### src/rtl/ula_arbiter_if.sv
`default_nettype none
// ============================================================================
// Module   : ula_arbiter_if
// Brief    : Requester-side handshake and response bus of the shared-ULA
//            round-robin arbiter (one slice per requester).
// Revision : 1.0 - initial release
// ============================================================================
interface ula_arbiter_if #(
  parameter int NREQ = 4,
  parameter int W    = 32
);
  logic [NREQ-1:0]   req_valid;
  logic [NREQ-1:0]   req_ready;
  logic [NREQ*W-1:0] req_a;
  logic [NREQ*W-1:0] req_b;
  logic [NREQ*3-1:0] req_op;
  logic [NREQ-1:0]   rsp_valid;
  logic [W-1:0]      rsp_result;
  logic              rsp_zero;
  logic              rsp_invalid;

  modport master (
    output req_valid, req_a, req_b, req_op,
    input  req_ready, rsp_valid, rsp_result, rsp_zero, rsp_invalid
  );

  modport slave (
    input  req_valid, req_a, req_b, req_op,
    output req_ready, rsp_valid, rsp_result, rsp_zero, rsp_invalid
  );
endinterface
`default_nettype wire

### src/rtl/ula_arbiter.sv
`default_nettype none
// ============================================================================
// Module   : ula_arbiter
// Brief    : Round-robin arbiter sharing one combinational ULA among NREQ
//            requesters; fixed 2-cycle latency. Stats counters are built only
//            when ULA_ARB_STATS_EN is defined.
// Revision : 1.0 - initial release
// ============================================================================
module ula_arbiter #(
  parameter int NREQ = 4,
  parameter int W    = 32
) (
  input  wire logic               clk,
  input  wire logic               reset,
  input  wire logic               hold,
  ula_arbiter_if.slave            bus,
  output logic [W-1:0]            alu_a,
  output logic [W-1:0]            alu_b,
  output logic [2:0]              alu_ctrl,
  input  wire logic [W-1:0]       alu_result,
  input  wire logic               alu_zero,
  output logic [NREQ*32-1:0]      grant_cnt,
  output logic [31:0]             invalid_cnt
);

  localparam int              c_IDX_W = $clog2(NREQ);
  localparam logic [NREQ-1:0] c_ONE   = {{(NREQ-1){1'b0}}, 1'b1};

  logic [c_IDX_W-1:0] r_last_grant;
  logic               r_ex_valid;
  logic [c_IDX_W-1:0] r_ex_owner;
  logic               r_ex_invalid;
  logic [W-1:0]       r_alu_a;
  logic [W-1:0]       r_alu_b;
  logic [2:0]         r_alu_ctrl;
  logic [NREQ-1:0]    r_rsp_valid;
  logic [W-1:0]       r_rsp_result;
  logic               r_rsp_zero;
  logic               r_rsp_invalid;

  logic               w_found;
  logic               w_accept;
  logic [c_IDX_W-1:0] w_cand;
  logic [c_IDX_W-1:0] w_grant_idx;
  logic [NREQ-1:0]    w_grant;
  logic [W-1:0]       w_sel_a;
  logic [W-1:0]       w_sel_b;
  logic [2:0]         w_sel_op;
  logic               w_sel_invalid;

  // Search starts one past the last accepted requester and wraps at NREQ.
  always_comb begin
    w_found     = 1'b0;
    w_grant_idx = '0;
    w_cand      = '0;
    for (int k = 1; k <= NREQ; k++) begin
      w_cand = c_IDX_W'((int'(r_last_grant) + k) % NREQ);
      if (!w_found && bus.req_valid[w_cand]) begin
        w_found     = 1'b1;
        w_grant_idx = w_cand;
      end
    end
  end

  always_comb begin
    w_accept      = w_found & ~hold;
    w_grant       = w_accept ? (c_ONE << w_grant_idx) : '0;
    w_sel_a       = bus.req_a[w_grant_idx*W +: W];
    w_sel_b       = bus.req_b[w_grant_idx*W +: W];
    w_sel_op      = bus.req_op[w_grant_idx*3 +: 3];
    w_sel_invalid = !(w_sel_op inside {3'b000, 3'b001, 3'b010, 3'b110, 3'b111});
  end

  always_ff @(posedge clk or posedge reset) begin
    if (reset) begin
      r_last_grant  <= c_IDX_W'(NREQ - 1);
      r_ex_valid    <= 1'b0;
      r_ex_owner    <= '0;
      r_ex_invalid  <= 1'b0;
      r_alu_a       <= '0;
      r_alu_b       <= '0;
      r_alu_ctrl    <= '0;
      r_rsp_valid   <= '0;
      r_rsp_result  <= '0;
      r_rsp_zero    <= 1'b0;
      r_rsp_invalid <= 1'b0;
    end else begin
      r_ex_valid <= w_accept;
      if (w_accept) begin
        r_last_grant <= w_grant_idx;
        r_ex_owner   <= w_grant_idx;
        r_ex_invalid <= w_sel_invalid;
        r_alu_a      <= w_sel_a;
        r_alu_b      <= w_sel_b;
        r_alu_ctrl   <= w_sel_op;
      end
      // Response side has no backpressure: EX always drains into RSP.
      r_rsp_valid <= r_ex_valid ? (c_ONE << r_ex_owner) : '0;
      if (r_ex_valid) begin
        r_rsp_result  <= alu_result;
        r_rsp_zero    <= alu_zero;
        r_rsp_invalid <= r_ex_invalid;
      end
    end
  end

  assign bus.req_ready   = w_grant;
  assign bus.rsp_valid   = r_rsp_valid;
  assign bus.rsp_result  = r_rsp_result;
  assign bus.rsp_zero    = r_rsp_zero;
  assign bus.rsp_invalid = r_rsp_invalid;
  assign alu_a           = r_alu_a;
  assign alu_b           = r_alu_b;
  assign alu_ctrl        = r_alu_ctrl;

`ifdef ULA_ARB_STATS_EN
  logic [31:0] r_invalid_cnt;

  for (genvar gi = 0; gi < NREQ; gi++) begin : g_grant_cnt
    logic [31:0] r_cnt;
    always_ff @(posedge clk or posedge reset) begin
      if (reset) begin
        r_cnt <= '0;
      end else if (w_grant[gi]) begin
        r_cnt <= r_cnt + 32'd1;
      end
    end
    assign grant_cnt[gi*32 +: 32] = r_cnt;
  end

  always_ff @(posedge clk or posedge reset) begin
    if (reset) begin
      r_invalid_cnt <= '0;
    end else if (w_accept && w_sel_invalid) begin
      r_invalid_cnt <= r_invalid_cnt + 32'd1;
    end
  end

  assign invalid_cnt = r_invalid_cnt;
`else
  assign grant_cnt   = '0;
  assign invalid_cnt = '0;
`endif

endmodule
`default_nettype wire

### src/flat_wrapper.sv
// flat-port wrapper written by rule: the top's interface ports become plain ports
module ula_arbiter_flat 
#(
  parameter int NREQ = 4,
  parameter int W    = 32
)
  (clk, reset, hold, alu_a, alu_b, alu_ctrl, alu_result, alu_zero, grant_cnt, invalid_cnt, bus_req_valid, bus_req_a, bus_req_b, bus_req_op, bus_req_ready, bus_rsp_valid, bus_rsp_result, bus_rsp_zero, bus_rsp_invalid);
  ula_arbiter_if #(.NREQ(NREQ), .W(W)) bus_i ();
  input  wire logic clk;
  input  wire logic reset;
  input  wire logic hold;
  output logic [W-1:0] alu_a;
  output logic [W-1:0] alu_b;
  output logic [2:0] alu_ctrl;
  input  wire logic [W-1:0] alu_result;
  input  wire logic alu_zero;
  output logic [NREQ*32-1:0] grant_cnt;
  output logic [31:0] invalid_cnt;
  input wire logic [$bits(bus_i.req_valid)-1:0] bus_req_valid;
  input wire logic [$bits(bus_i.req_a)-1:0] bus_req_a;
  input wire logic [$bits(bus_i.req_b)-1:0] bus_req_b;
  input wire logic [$bits(bus_i.req_op)-1:0] bus_req_op;
  output wire logic [$bits(bus_i.req_ready)-1:0] bus_req_ready;
  output wire logic [$bits(bus_i.rsp_valid)-1:0] bus_rsp_valid;
  output wire logic [$bits(bus_i.rsp_result)-1:0] bus_rsp_result;
  output wire logic [$bits(bus_i.rsp_zero)-1:0] bus_rsp_zero;
  output wire logic [$bits(bus_i.rsp_invalid)-1:0] bus_rsp_invalid;
  assign bus_i.req_valid = bus_req_valid;
  assign bus_i.req_a = bus_req_a;
  assign bus_i.req_b = bus_req_b;
  assign bus_i.req_op = bus_req_op;
  assign bus_req_ready = bus_i.req_ready;
  assign bus_rsp_valid = bus_i.rsp_valid;
  assign bus_rsp_result = bus_i.rsp_result;
  assign bus_rsp_zero = bus_i.rsp_zero;
  assign bus_rsp_invalid = bus_i.rsp_invalid;
  ula_arbiter #(.NREQ(NREQ), .W(W)) u_core (.clk(clk), .reset(reset), .hold(hold), .bus(bus_i), .alu_a(alu_a), .alu_b(alu_b), .alu_ctrl(alu_ctrl), .alu_result(alu_result), .alu_zero(alu_zero), .grant_cnt(grant_cnt), .invalid_cnt(invalid_cnt));
endmodule
### config.mk
export PLATFORM = ihp-sg13g2
export DESIGN_NAME = ula_arbiter_flat
export DESIGN_NICKNAME = d
export VERILOG_FILES = /design/src/rtl/ula_arbiter_if.sv /design/src/rtl/ula_arbiter.sv /design/src/flat_wrapper.sv
export SDC_FILE = /design/constraint.sdc
export NUM_CORES = 1
export LEC_CHECK = 0
export BUFFER_PORTS_ARGS = -buffer_cell sg13g2_buf_2
export CAP_MARGIN = 5
export CORE_ASPECT_RATIO = 0.75
export CORE_MARGIN = 20
export CORE_UTILIZATION = 40
export CTS_BUF_LIST = sg13g2_buf_4
export CTS_CLUSTER_SIZE = 8
export DETAILED_ROUTE_END_ITERATION = 8
export HOLD_SLACK_MARGIN = 0.12
export PLACE_DENSITY = 0.81
export SLEW_MARGIN = 10
export SYNTH_ARGS = -nofsm -noshare
export SYNTH_HDL_FRONTEND = slang
export SYNTH_SLANG_ARGS = --single-unit
### constraint.sdc
create_clock -name clk -period 2.37 [get_ports clk]
set_input_delay 0.1185 -clock clk [delete_from_list [all_inputs] [get_ports clk]]
set_output_delay 0.1185 -clock clk [all_outputs]
set_load 0.005 [all_outputs]
==> impl_summary.log, run 1 <==
INFO  metric run_status = finished with violations
INFO  metric failing_checks = max-fanout violations
INFO  metric cts.root.buffer_cell = sg13g2_buf_4
INFO  metric clkTransAtPathRegs = 0.06 ns
INFO  metric synthesis.area = 0.0124 mm^2
INFO  metric timing_worst_setup_path_type = register to register
INFO  metric final_hold_viol_count = 0
INFO  metric totalNegativeSetupSlack = 0 ns
INFO  metric wl_per_cell = ~35 um
INFO  metric total_routed_wire_length_on_the_metal2_layer = around 27000 um
INFO  metric io-pin-count = 577
INFO  metric fin_worst_skew = ~0.022 ns
INFO  metric tapcell.inserted = 0
INFO  metric maximum_number_of_pins_on_one_net_before_global_route_repair = 17
INFO  metric insertedDiodeCount = 0
INFO  metric cts-buffers-inserted = 17
INFO  metric peakVddDrop = between 0.004 and 0.005 V
INFO  metric floorplan.die.width = 243 um
INFO  metric dp_hpwl = 37700 um
INFO  metric syn_area_per_cell = about 16 um^2
INFO  metric global_route.overflow_total = 0
INFO  metric vias_per_cell = about 5.5
INFO  metric post_cts_hold_buffer_count = 160
INFO  metric wirelength = approximately 49000 um
INFO  metric detail_route.drc_violations = 0
INFO  metric yosys.area.top_type = sg13g2_dfrbpq_1
INFO  metric antenna_found_initial = 0
INFO  metric detailedPlace.worstSlack = 0.621 ns
INFO  metric finalWeightedCongestion = roughly 0.64
INFO  metric final_min_period_over_clock_period = 0.917
INFO  metric cts_resized = 0
INFO  metric synth.top_cells.by_area = sg13g2_dfrbpq_1 44%, sg13g2_mux2_1 15%, sg13g2_buf_1 11%
INFO  metric routed-wl-metal4 = around 2300 um
INFO  metric finish.net_count = roughly 1700
INFO  metric die_h = ~190 um
INFO  metric crit_fanout = 8
INFO  metric max_cap_viol_count = 0
INFO  metric standard_cell_row_count = 39
INFO  metric layout_common_cells = 427 x sg13g2_buf_2, 160 x sg13g2_tielo, 160 x sg13g2_dlygate4sd3_1
INFO  metric placeableCoreArea = 0.0299 mm^2
INFO  metric drt_first_iter_violations = around 550
INFO  metric postCtsSetupRepairBufs = 0
INFO  metric initial_core_util = 0.415
INFO  metric detailedRoute.firstPassIterationCount = 5
INFO  metric area_delta_synth_final = 54.0%
INFO  metric startpoint_kind_of_the_worst_setup_timing_path = register
INFO  metric rsz0062_at_grt = false
INFO  metric max-clock-path-buffers = 2
INFO  metric worst-slew-pin-transition = roughly 0.50 ns
INFO  metric maxSlewViolCount = 0
INFO  metric power.density = 321 mW/mm^2
INFO  metric report.final.setup_viol = 0
INFO  metric worst_setup_path_end_kind = register
INFO  metric fanout_violations = 1
INFO  metric number_of_vias_after_detailed_routing = about 7600
INFO  metric cts_sinks = ~110
INFO  metric ys_seq_area_frac = 0.438
INFO  metric slew_headroom = 0.801
INFO  metric worst-endpoint-arrival = between 2 and 2.5 ns
INFO  metric postSynthRegisterBits = between 100 and 150
INFO  metric skew_pair_late_insertion_delay = about 0.31 ns
INFO  metric worst_hold_path_type = input pin to register
INFO  metric final_common_cell = sg13g2_buf_2
INFO  metric final_critical_path_setup_slack = between 0.15 and 0.2 ns
INFO  metric power.static_leakage = ~840 nW
INFO  metric critical_path_data_required_time = approximately 2.6 ns
INFO  metric port-buffer-count = about 420
INFO  metric synthCells = 754
INFO  metric yosys_warnings = 1
INFO  metric layout-drive-gt1-share = 0.325
INFO  metric period_needed = between 2 and 2.5 ns
INFO  metric design.die.area = around 0.047 mm^2
INFO  metric route.antenna.remaining_nets = 0
INFO  metric ctsHtreeMaxLevel = 4
INFO  metric timing.fmax = 460 MHz
INFO  metric synth_top_area_frac = 0.438
INFO  metric synth_cell_type_count = 29
INFO  metric metal3_length = 19600 um
INFO  metric grt_first_pass_wirelength = 67300 um
INFO  metric first_global_vias = slightly below 8000
INFO  metric clock_tree_from_tritoncts = done
INFO  metric total_power = approximately 6.1 mW
INFO  metric track_usage = 0.132
## report_power, final
group / internal (mW) / switching, mW
sequential: 2.99 / 0.154
combinational: 1.34 / 0.948
clock: 0.266 / 0.441
## worst paths after layout
| check | start | cells after the start | slack, ns | endpoint |
|---|---|---|---|---|
| worst max register to register | u_core.r_last_grant[1]$_DFFE_PP1P_ | 10 | 0.20 | u_core.alu_b[11]$_DFFE_PP0P_ |
| worst min register to register | u_core.alu_a[21]$_DFFE_PP0P_ | 2 | 0.31 | u_core.alu_a[21]$_DFFE_PP0P_ |
| min in group asynchronous | reset | 2 | 0.18 | u_core.alu_a[0]$_DFFE_PP0P_ |
| max in group asynchronous | reset | 4 | 1.61 | u_core.alu_a[29]$_DFFE_PP0P_ |
| worst max-delay path | u_core.r_last_grant[1]$_DFFE_PP1P_ | 10 | 0.20 | u_core.alu_b[11]$_DFFE_PP0P_ |
| worst min-delay path | bus_req_a[74] | 4 | 0.15 | u_core.alu_a[10]$_DFFE_PP0P_ |
## cell usage after synthesis
cell / instances
sg13g2_nor2b_2: 1
sg13g2_nand2_1: 7
sg13g2_nand2b_1: 1
sg13g2_buf_2: 17
sg13g2_nand4_1: 1
sg13g2_nor3_1: 2
sg13g2_a22oi_1: 2
sg13g2_inv_1: 8
sg13g2_or2_2: 1
sg13g2_nand2b_2: 1
sg13g2_nor2_1: 73
sg13g2_a221oi_1: 64
sg13g2_and3_1: 1
sg13g2_a21oi_2: 2
sg13g2_buf_4: 8
sg13g2_nand3b_1: 2
sg13g2_buf_1: 180
sg13g2_nor2b_1: 4
sg13g2_tielo: 1
sg13g2_a21o_1: 1
sg13g2_inv_2: 1
sg13g2_mux2_1: 103
sg13g2_dfrbpq_1: 111
sg13g2_o21ai_1: 10
sg13g2_and2_1: 68
sg13g2_a21oi_1: 68
sg13g2_buf_8: 11
sg13g2_mux4_1: 4
sg13g2_nand3_1: 1
## logic make-up (layout without fill, tap and decap cells)
family	Yosys count	in the layout	synth area share
AND/OR/NAND/NOR	163	163	0.109
multiplexers	107	107	0.163
AO/OA/AOI/OAI	147	147	0.137
buffers and inverters	225	701	0.152
flip-flops	111	111	0.438
other	1	160	0.000585
## area by class of cell
| cell class | count | area (um^2) |
|---|---|---|
| Fill cell | 1472 | 10800 |
| Timing Repair Buffer | 674 | 7130 |
| Sequential cell | 111 | 5440 |
| Multi-Input combinational cell | 417 | 5080 |
| Tie cell | 160 | 1160 |
| Clock buffer | 17 | 247 |
| Inverter | 9 | 50.8 |
| Clock inverter | 1 | 5.44 |
## stage by stage
stage	instance area, um^2	util	std cells	hold WS, ns
floorplan	13600	-	913	0.248
global placement	16200	0.543	1211	0.291
detailed placement	16200	0.543	1211	0.294
CTS	19100	0.639	1389	0.126
global route	19100	0.639	1389	0.124
finish	19100	0.639	1389	0.155
## flip-flops by register name, summed over array words and instances (netlist names)
signal,count
u_core.r_last_grant,2
u_core.r_ex_owner,2
u_core.bus.rsp_valid,4
u_core.alu_b,32
u_core.alu_ctrl,3
u_core.r_ex_invalid,1
u_core.bus.rsp_result,32
u_core.bus.rsp_zero,1
u_core.r_ex_valid,1
u_core.bus.rsp_invalid,1
u_core.alu_a,32
## per-layer routing
metal / track usage / share of wire
Metal2: 0.347 / 0.55
Metal5: 0 / 0.00064
Metal4: 0.00644 / 0.048
Metal3: 0.193 / 0.40
## worst max-delay path, cell delays in order, from the launching register on
cell and delay [ns]:
sg13g2_dfrbpq_1 0.25, sg13g2_buf_1 0.18, sg13g2_mux2_1 0.19, sg13g2_a22oi_1 0.10
sg13g2_nor2b_1 0.15, sg13g2_buf_2 0.15, sg13g2_buf_2 0.16, sg13g2_buf_1 0.24
sg13g2_a221oi_1 0.14, sg13g2_dlygate4sd3_1 0.42, sg13g2_a21oi_1 0.07
Power figures use the tool's default switching activity.
==> run 2: changes to the inputs <==
--- a/config.mk
+++ b/config.mk
@@ -9,12 +9,12 @@
 export CAP_MARGIN = 5
 export CORE_ASPECT_RATIO = 0.75
 export CORE_MARGIN = 20
-export CORE_UTILIZATION = 40
+export CORE_UTILIZATION = 44
 export CTS_BUF_LIST = sg13g2_buf_4
 export CTS_CLUSTER_SIZE = 8
 export DETAILED_ROUTE_END_ITERATION = 8
 export HOLD_SLACK_MARGIN = 0.12
-export PLACE_DENSITY = 0.81
+export PLACE_DENSITY = 0.84
 export SLEW_MARGIN = 10
 export SYNTH_ARGS = -nofsm -noshare
 export SYNTH_HDL_FRONTEND = slang
==> constraint.sdc (replaced) <==
create_clock -name clk -period 2.44 [get_ports clk]
set_input_delay 0.122 -clock clk [delete_from_list [all_inputs] [get_ports clk]]
set_output_delay 0.122 -clock clk [all_outputs]
set_load 0.005 [all_outputs]
==> run 2 against run 1 <==
Net effect: the run still ends with max-fanout violations unresolved; critical path depth grew 1; highest routed layer unchanged; die area shrank 7.4%; non-clock buffer count shrank 5; fmax shrank 3.8%; largest power group unchanged; first-iteration DRC count grew 44%.
==> impl_summary.log, run 2 (same netlist as run 1, synthesis figures left out) <==
INFO  metric run_status = finished with violations
INFO  metric failing_checks = max-fanout violations
INFO  metric power.static_leakage = 682 nW
INFO  metric port-buffer-count = around 420
INFO  metric timing_worst_setup_path_type = register to register
INFO  metric placeableCoreArea = between 0.02 and 0.03 mm^2
INFO  metric timing.fmax = between 400 and 500 MHz
INFO  metric max-clock-path-buffers = 2
INFO  metric worst-slew-pin-transition = between 0.5 and 0.6 ns
INFO  metric dp_cells = 1209
INFO  metric worst_path_largest_cell_delay = between 0.4 and 0.5 ns
INFO  metric io-pin-count = 577
INFO  metric insertedDiodeCount = 0
INFO  metric grt_first_pass_wirelength = 70800 um
INFO  metric totalNegativeSetupSlack = 0 ns
INFO  metric final_min_period_over_clock_period = 0.927
INFO  metric worst-endpoint-arrival = ~2.4 ns
INFO  metric critPathMostFrequentCell = sg13g2_buf_1
INFO  metric floorplan.die.width = 234 um
INFO  metric maxSlewViolCount = 0
INFO  metric max_cap_viol_count = 0
INFO  metric peakVddDrop = 0.00796 V
INFO  metric finalNonFillerCells = 1384
INFO  metric skew_pair_late_insertion_delay = about 0.3 ns
INFO  metric layout-drive-gt1-share = 0.323
INFO  metric finalWeightedCongestion = approximately 0.65
INFO  metric crit_fanout = 8
INFO  metric track_usage = 0.150
INFO  metric final_hold_viol_count = 0
INFO  metric worst_hold_path_type = input pin to register
INFO  metric ctsHtreeMaxLevel = 4
INFO  metric standard_cell_row_count = 37
INFO  metric tapcell.inserted = 0
INFO  metric area_delta_synth_final = 53.7%
INFO  metric number_of_vias_after_detailed_routing = approximately 8000
INFO  metric power.density = between 300 and 400 mW/mm^2
INFO  metric startpoint_kind_of_the_worst_setup_timing_path = register
INFO  metric initial_core_util = 0.459
INFO  metric cts-buffers-inserted = 17
INFO  metric global_route.overflow_total = 0
INFO  metric detailedRoute.firstPassIterationCount = 5
INFO  metric regArea = 0.00544 mm^2
INFO  metric final_critical_path_setup_slack = approximately 0.18 ns
INFO  metric clkTransAtPathRegs = around 0.060 ns
INFO  metric crit_slowest_cell = sg13g2_dlygate4sd3_1
INFO  metric report.final.setup_viol = 0
INFO  metric critical_path_data_required_time = 2.61 ns
INFO  metric design.die.area = between 0.04 and 0.05 mm^2
INFO  metric cts.root.buffer_cell = sg13g2_buf_4
INFO  metric first_global_vias = between 8000 and 9000
INFO  metric die_h = roughly 190 um
INFO  metric cts_sinks = approximately 110
INFO  metric fin_worst_skew = 0.00973 ns
INFO  metric fanout_violations = 1
INFO  metric multiInputGateArea = roughly 0.0051 mm^2
INFO  metric vias_per_cell = a little under 6
INFO  metric finish.net_count = 1693
INFO  metric layout_common_cells = 420 x sg13g2_buf_2, 160 x sg13g2_tielo, 157 x sg13g2_dlygate4sd3_1
INFO  metric detail_route.drc_violations = 0
INFO  metric final_common_cell = sg13g2_buf_2
INFO  metric critical_path.top_delay_family = buffers and inverters
INFO  metric wirelength = 51700 um
INFO  metric critical_path_buf_inv_count = 5
INFO  metric detailedPlace.worstSlack = between 0.6 and 0.7 ns
INFO  metric drt_first_iter_violations = approximately 790
INFO  metric maximum_number_of_pins_on_one_net_before_global_route_repair = 17
INFO  metric clock_tree_from_tritoncts = done
INFO  metric slew_headroom = 0.762
INFO  metric timing.critical_path.cells = buf_1 -> nand2b_2 -> nand3_1 -> nand4_1 -> buf_8 -> buf_2 -> buf_1 -> mux2_1 -> a221oi_1 -> dlygate4sd3_1 -> a21oi_1
INFO  metric worst_setup_path_end_kind = register
INFO  metric rsz0062_at_grt = false
INFO  metric dp_hpwl = 38200 um
INFO  metric period_needed = 2.26 ns
INFO  metric cts_resized = 0
INFO  metric fillCellCount = about 1200
INFO  metric route.antenna.remaining_nets = 0
INFO  metric antenna_found_initial = 0
INFO  metric wl_per_cell = 37.4 um
-- run 2: power by group --
group          switching (mW)  internal (mW)
Sequential              0.163           2.90
Combinational           0.965           1.28
Clock                   0.413          0.258
Total                    1.54           4.44
-- run 2: worst register-to-register path, stage by stage, from the launching register on --
cell and delay, ns:
sg13g2_dfrbpq_1 0.24, sg13g2_buf_1 0.19, sg13g2_nand2b_2 0.14, sg13g2_nand3_1 0.08, sg13g2_nand4_1 0.10, sg13g2_buf_8 0.11, sg13g2_buf_2 0.15, sg13g2_buf_1 0.26
sg13g2_mux2_1 0.22, sg13g2_a221oi_1 0.16, sg13g2_dlygate4sd3_1 0.43, sg13g2_a21oi_1 0.06
-- run 2: metal layers --
| metal | routed length [um] | share of wire | GRT usage | vias to the layer above |
|---|---|---|---|---|
| Metal3 | 20200 | 0.39 | 0.212 | 498 |
| Metal2 | 27800 | 0.54 | 0.397 | 3834 |
| Metal5 | 6 | 0.00012 | 0 | - |
| Metal4 | 3750 | 0.072 | 0.0154 | 4 |
| Metal1 | - | - | - | 3673 |
-- run 2: layout make-up --
class	instances	share of cell area
Sequential cell	111	0.285
Multi-Input combinational cell	417	0.266
Tie cell	160	0.0609
Clock buffer	17	0.0129
Timing Repair Buffer	669	0.372
Clock inverter	1	0.000285
Inverter	9	0.00266
-- run 2: repair_timing --
| item | CTS | global route |
|---|---|---|
| setup buffers | 0 | 0 |
| setup endpoints to repair | 0 | 0 |
| hold buffers | 155 | 2 |
| endpoints found under the hold margin | 97 | 2 |
-- run 2: stage by stage --
step | power, mW | hold WS [ns] | instance area [um^2] | utilization
finish | 5.99 | 0.153 | 19100 | 0.705
global route | 6.22 | 0.124 | 19100 | 0.705
CTS | 5.86 | 0.121 | 19000 | 0.704
detailed placement | 4.78 | 0.293 | 16300 | 0.601
global placement | 4.73 | 0.281 | 16300 | 0.601
floorplan | 4.13 | 0.251 | 13600 | -
-- run 2: path summary, 6_finish.rpt --
kind / start / to / slack [ns] / cells after the start
min in group asynchronous: reset / u_core.bus.rsp_result[8]$_DFFE_PP0P_ / 0.25 / 2
min reg2reg: u_core.r_last_grant[0]$_DFFE_PP1P_ / u_core.r_last_grant[0]$_DFFE_PP1P_ / 0.31 / 2
max: u_core.r_last_grant[1]$_DFFE_PP1P_ / u_core.alu_a[11]$_DFFE_PP0P_ / 0.18 / 11
max in group asynchronous: reset / u_core.alu_b[6]$_DFFE_PP0P_ / 1.51 / 5
min: bus_req_a[88] / u_core.alu_a[24]$_DFFE_PP0P_ / 0.15 / 4
max reg2reg: u_core.r_last_grant[1]$_DFFE_PP1P_ / u_core.alu_a[11]$_DFFE_PP0P_ / 0.18 / 11
==> run 3: changes to the inputs <==
--- a/config.mk
+++ b/config.mk
@@ -8,13 +8,13 @@
 export BUFFER_PORTS_ARGS = -buffer_cell sg13g2_buf_2
 export CAP_MARGIN = 5
 export CORE_ASPECT_RATIO = 0.75
-export CORE_MARGIN = 20
+export CORE_MARGIN = 30
 export CORE_UTILIZATION = 44
 export CTS_BUF_LIST = sg13g2_buf_4
 export CTS_CLUSTER_SIZE = 8
 export DETAILED_ROUTE_END_ITERATION = 8
 export HOLD_SLACK_MARGIN = 0.12
-export PLACE_DENSITY = 0.84
+export PLACE_DENSITY = 0.83
 export SLEW_MARGIN = 10
 export SYNTH_ARGS = -nofsm -noshare
 export SYNTH_HDL_FRONTEND = slang
==> run 3 against run 2 <==
Net effect: the flow still finishes with violations (max-fanout violations); register-to-register slack improved by 0.06 ns; flip-flop and latch count unchanged; final cell count is 0.22% lower; fmax up 2.6%; critical path depth stayed put; largest cell class unchanged.
==> impl_summary.log, run 3 (same netlist as run 1, synthesis figures left out) <==
INFO  metric run_status = finished with violations
INFO  metric failing_checks = max-fanout violations
INFO  metric cts_resized = 0
INFO  metric number_of_vias_after_detailed_routing = around 7700
INFO  metric fillCellCount = around 1200
INFO  metric placeableCoreArea = 0.0278 mm^2
INFO  metric critical_path.top_delay_family = buffers and inverters
INFO  metric timing_worst_setup_path_type = register to register
INFO  metric r2r_setup_slk = between 0.2 and 0.25 ns
INFO  metric whs_path_depth = 4
INFO  metric layout_common_cells = 419 x sg13g2_buf_2, 160 x sg13g2_tielo, 157 x sg13g2_dlygate4sd3_1
INFO  metric cts-buffers-inserted = 17
INFO  metric first_global_vias = roughly 8000
INFO  metric metal3_length = 21200 um
INFO  metric finish.net_count = 1690
INFO  metric utilization = 0.684
INFO  metric vias_per_cell = roughly 5.6
INFO  metric period_needed = ~2.2 ns
INFO  metric max-clock-path-buffers = 2
INFO  metric rsz0062_at_grt = false
INFO  metric min_to = u_core.alu_a[8]$_DFFE_PP0P_
INFO  metric insertedDiodeCount = 0
INFO  metric peakVddDrop = about 0.0070 V
INFO  metric timing.reg2reg.worst_path_depth = 11
INFO  metric regArea = around 0.0054 mm^2
INFO  metric worst_path_largest_cell_delay = roughly 0.44 ns
INFO  metric total_routed_wire_length_on_the_metal2_layer = around 30000 um
INFO  metric clock_network_fraction_of_total_power = 0.114
INFO  metric hold-worst-slack = between 0.1 and 0.15 ns
INFO  metric clock_tree_from_tritoncts = done
INFO  metric worst-endpoint-arrival = around 2.4 ns
INFO  metric r2r_end = u_core.alu_a[14]$_DFFE_PP0P_
INFO  metric detailedPlace.worstSlack = 0.694 ns
INFO  metric placed_cell_area = about 0.016 mm^2
INFO  metric global_route.overflow_total = 0
INFO  metric worst-slew-pin-transition = 0.333 ns
INFO  metric timing.fmax = about 450 MHz
INFO  metric track_usage = 0.129
INFO  metric clkTransAtPathRegs = roughly 0.060 ns
INFO  metric tapcell.inserted = 0
INFO  metric multiInputGateArea = just over 0.005 mm^2
INFO  metric totalNegativeSetupSlack = 0 ns
INFO  metric critical_path_data_required_time = ~2.6 ns
INFO  metric worst_hold_path_type = input pin to register
INFO  metric port-buffer-count = 416
INFO  metric post_cts_hold_buffer_count = around 160
INFO  metric fin_worst_skew = 0.0153 ns
INFO  metric cts_sinks = 111
INFO  metric max_cap_viol_count = 0
INFO  metric maxSlewViolCount = 0
INFO  metric skew_pair_late_insertion_delay = between 0.3 and 0.4 ns
INFO  metric die_h = approximately 210 um
INFO  metric route.antenna.remaining_nets = 0
INFO  metric cts.root.buffer_cell = sg13g2_buf_4
INFO  metric power.density = between 300 and 400 mW/mm^2
INFO  metric cell_internal_pwr = 4.44 mW
INFO  metric worst_setup_path_end_kind = register
INFO  metric p_sw = 1.53 mW
INFO  metric maximum_number_of_pins_on_one_net_before_global_route_repair = 17
INFO  metric finalWeightedCongestion = roughly 0.64
INFO  metric report.final.setup_viol = 0
INFO  metric finalNonFillerCells = about 1400
INFO  metric dp_cells = 1206
INFO  metric detailedRoute.firstPassIterationCount = 4
INFO  metric crit_slowest_cell = sg13g2_dlygate4sd3_1
INFO  metric power.combinational.fraction = 0.374
INFO  metric area_delta_synth_final = 53.2%
INFO  metric sequentialPowerShare = 0.512
INFO  metric grt_first_pass_wirelength = roughly 73000 um
INFO  metric rr_startpoint = u_core.r_last_grant[0]$_DFFE_PP1P_
INFO  metric final_critical_path_setup_slack = ~0.24 ns
INFO  metric standard_cell_row_count = 38
INFO  metric layout-drive-gt1-share = 0.321
INFO  metric final_min_period_over_clock_period = 0.904
INFO  metric design.die.area = roughly 0.052 mm^2
INFO  metric fanout_violations = 1
INFO  metric wl_per_cell = around 39 um
INFO  metric critPathMostFrequentCell = sg13g2_buf_1
INFO  metric postCtsSetupRepairBufs = 0
INFO  metric antenna_found_initial = 0
INFO  metric dp_hpwl = 42400 um
INFO  metric final_hold_viol_count = 0
INFO  metric timing.critical_path.cells = buf_1 -> nand2_1 -> nand3b_1 -> nand4_1 -> buf_8 -> buf_1 -> buf_1 -> mux2_1 -> a221oi_1 -> dlygate4sd3_1 -> a21oi_1
INFO  metric routed-wl-metal4 = roughly 2600 um
INFO  metric initial_core_util = 0.447
INFO  metric io-pin-count = 577
INFO  metric critical_path_buf_inv_count = 5
INFO  metric crit_fanout = 8
INFO  metric final_common_cell = sg13g2_buf_2
INFO  metric sw_frac_of_total = 0.257
INFO  metric holdCritStartpoint = bus_req_a[72]
INFO  metric power.static_leakage = between 700 and 800 nW
INFO  metric floorplan.die.width = about 250 um
INFO  metric detail_route.drc_violations = 0
INFO  metric slew_headroom = 0.867
INFO  metric startpoint_kind_of_the_worst_setup_timing_path = register
INFO  metric drt_first_iter_violations = ~760
INFO  metric ctsHtreeMaxLevel = 4
INFO  metric total_power = 5.97 mW
INFO  metric design_area = 0.0190 mm^2
INFO  metric wirelength = 53800 um
-- run 3: worst max-delay path by stage --
stage / to / slack [ns] / start / cells after the start
finish: u_core.alu_a[14]$_DFFE_PP0P_ / 0.24 / u_core.r_last_grant[0]$_DFFE_PP1P_ / 11
global route: u_core.alu_a[14]$_DFFE_PP0P_ / 0.11 / u_core.r_last_grant[0]$_DFFE_PP1P_ / 11
CTS: u_core.alu_a[9]$_DFFE_PP0P_ / 0.33 / u_core.r_last_grant[0]$_DFFE_PP1P_ / 11
detailed placement: u_core.alu_a[9]$_DFFE_PP0P_ / 0.69 / u_core.r_last_grant[0]$_DFFE_PP1P_ / 10
global placement: u_core.alu_a[16]$_DFFE_PP0P_ / 0.75 / u_core.r_last_grant[0]$_DFFE_PP1P_ / 10
floorplan: u_core.alu_a[0]$_DFFE_PP0P_ / 0.20 / reset / 1
-- run 3: tightest hold or removal path: stages --
cell and delay [ns]:
sg13g2_buf_2 0.05, sg13g2_and2_1 0.08, sg13g2_a221oi_1 0.05, sg13g2_a21oi_1 0.08
-- run 3: routing by layer --
layer | part of all wire | GRT usage | vias to the layer above
Metal3 | 0.39 | 0.185 | 345
Metal4 | 0.048 | 0.00832 | 4
Metal1 | - | - | 3661
Metal5 | 0.00056 | 0 | -
Metal2 | 0.56 | 0.342 | 3685
-- run 3: final cells by class --
type	instances	area share
Inverter	9	0.00267
Clock buffer	17	0.0130
Sequential cell	111	0.286
Timing Repair Buffer	666	0.370
Tie cell	160	0.0611
Clock inverter	1	0.000286
Multi-Input combinational cell	417	0.267
-- run 3: power by group through the flow --
stage                     registers [mW]  clock network, mW  logic (mW)
after CTS                           3.05              0.698        2.14
after floorplan                     3.07                  0        1.06
after detailed placement            3.08                  0        1.70
after global placement              3.07                  0        1.67
after global routing                3.08              0.754        2.38
final                               3.05              0.683        2.23
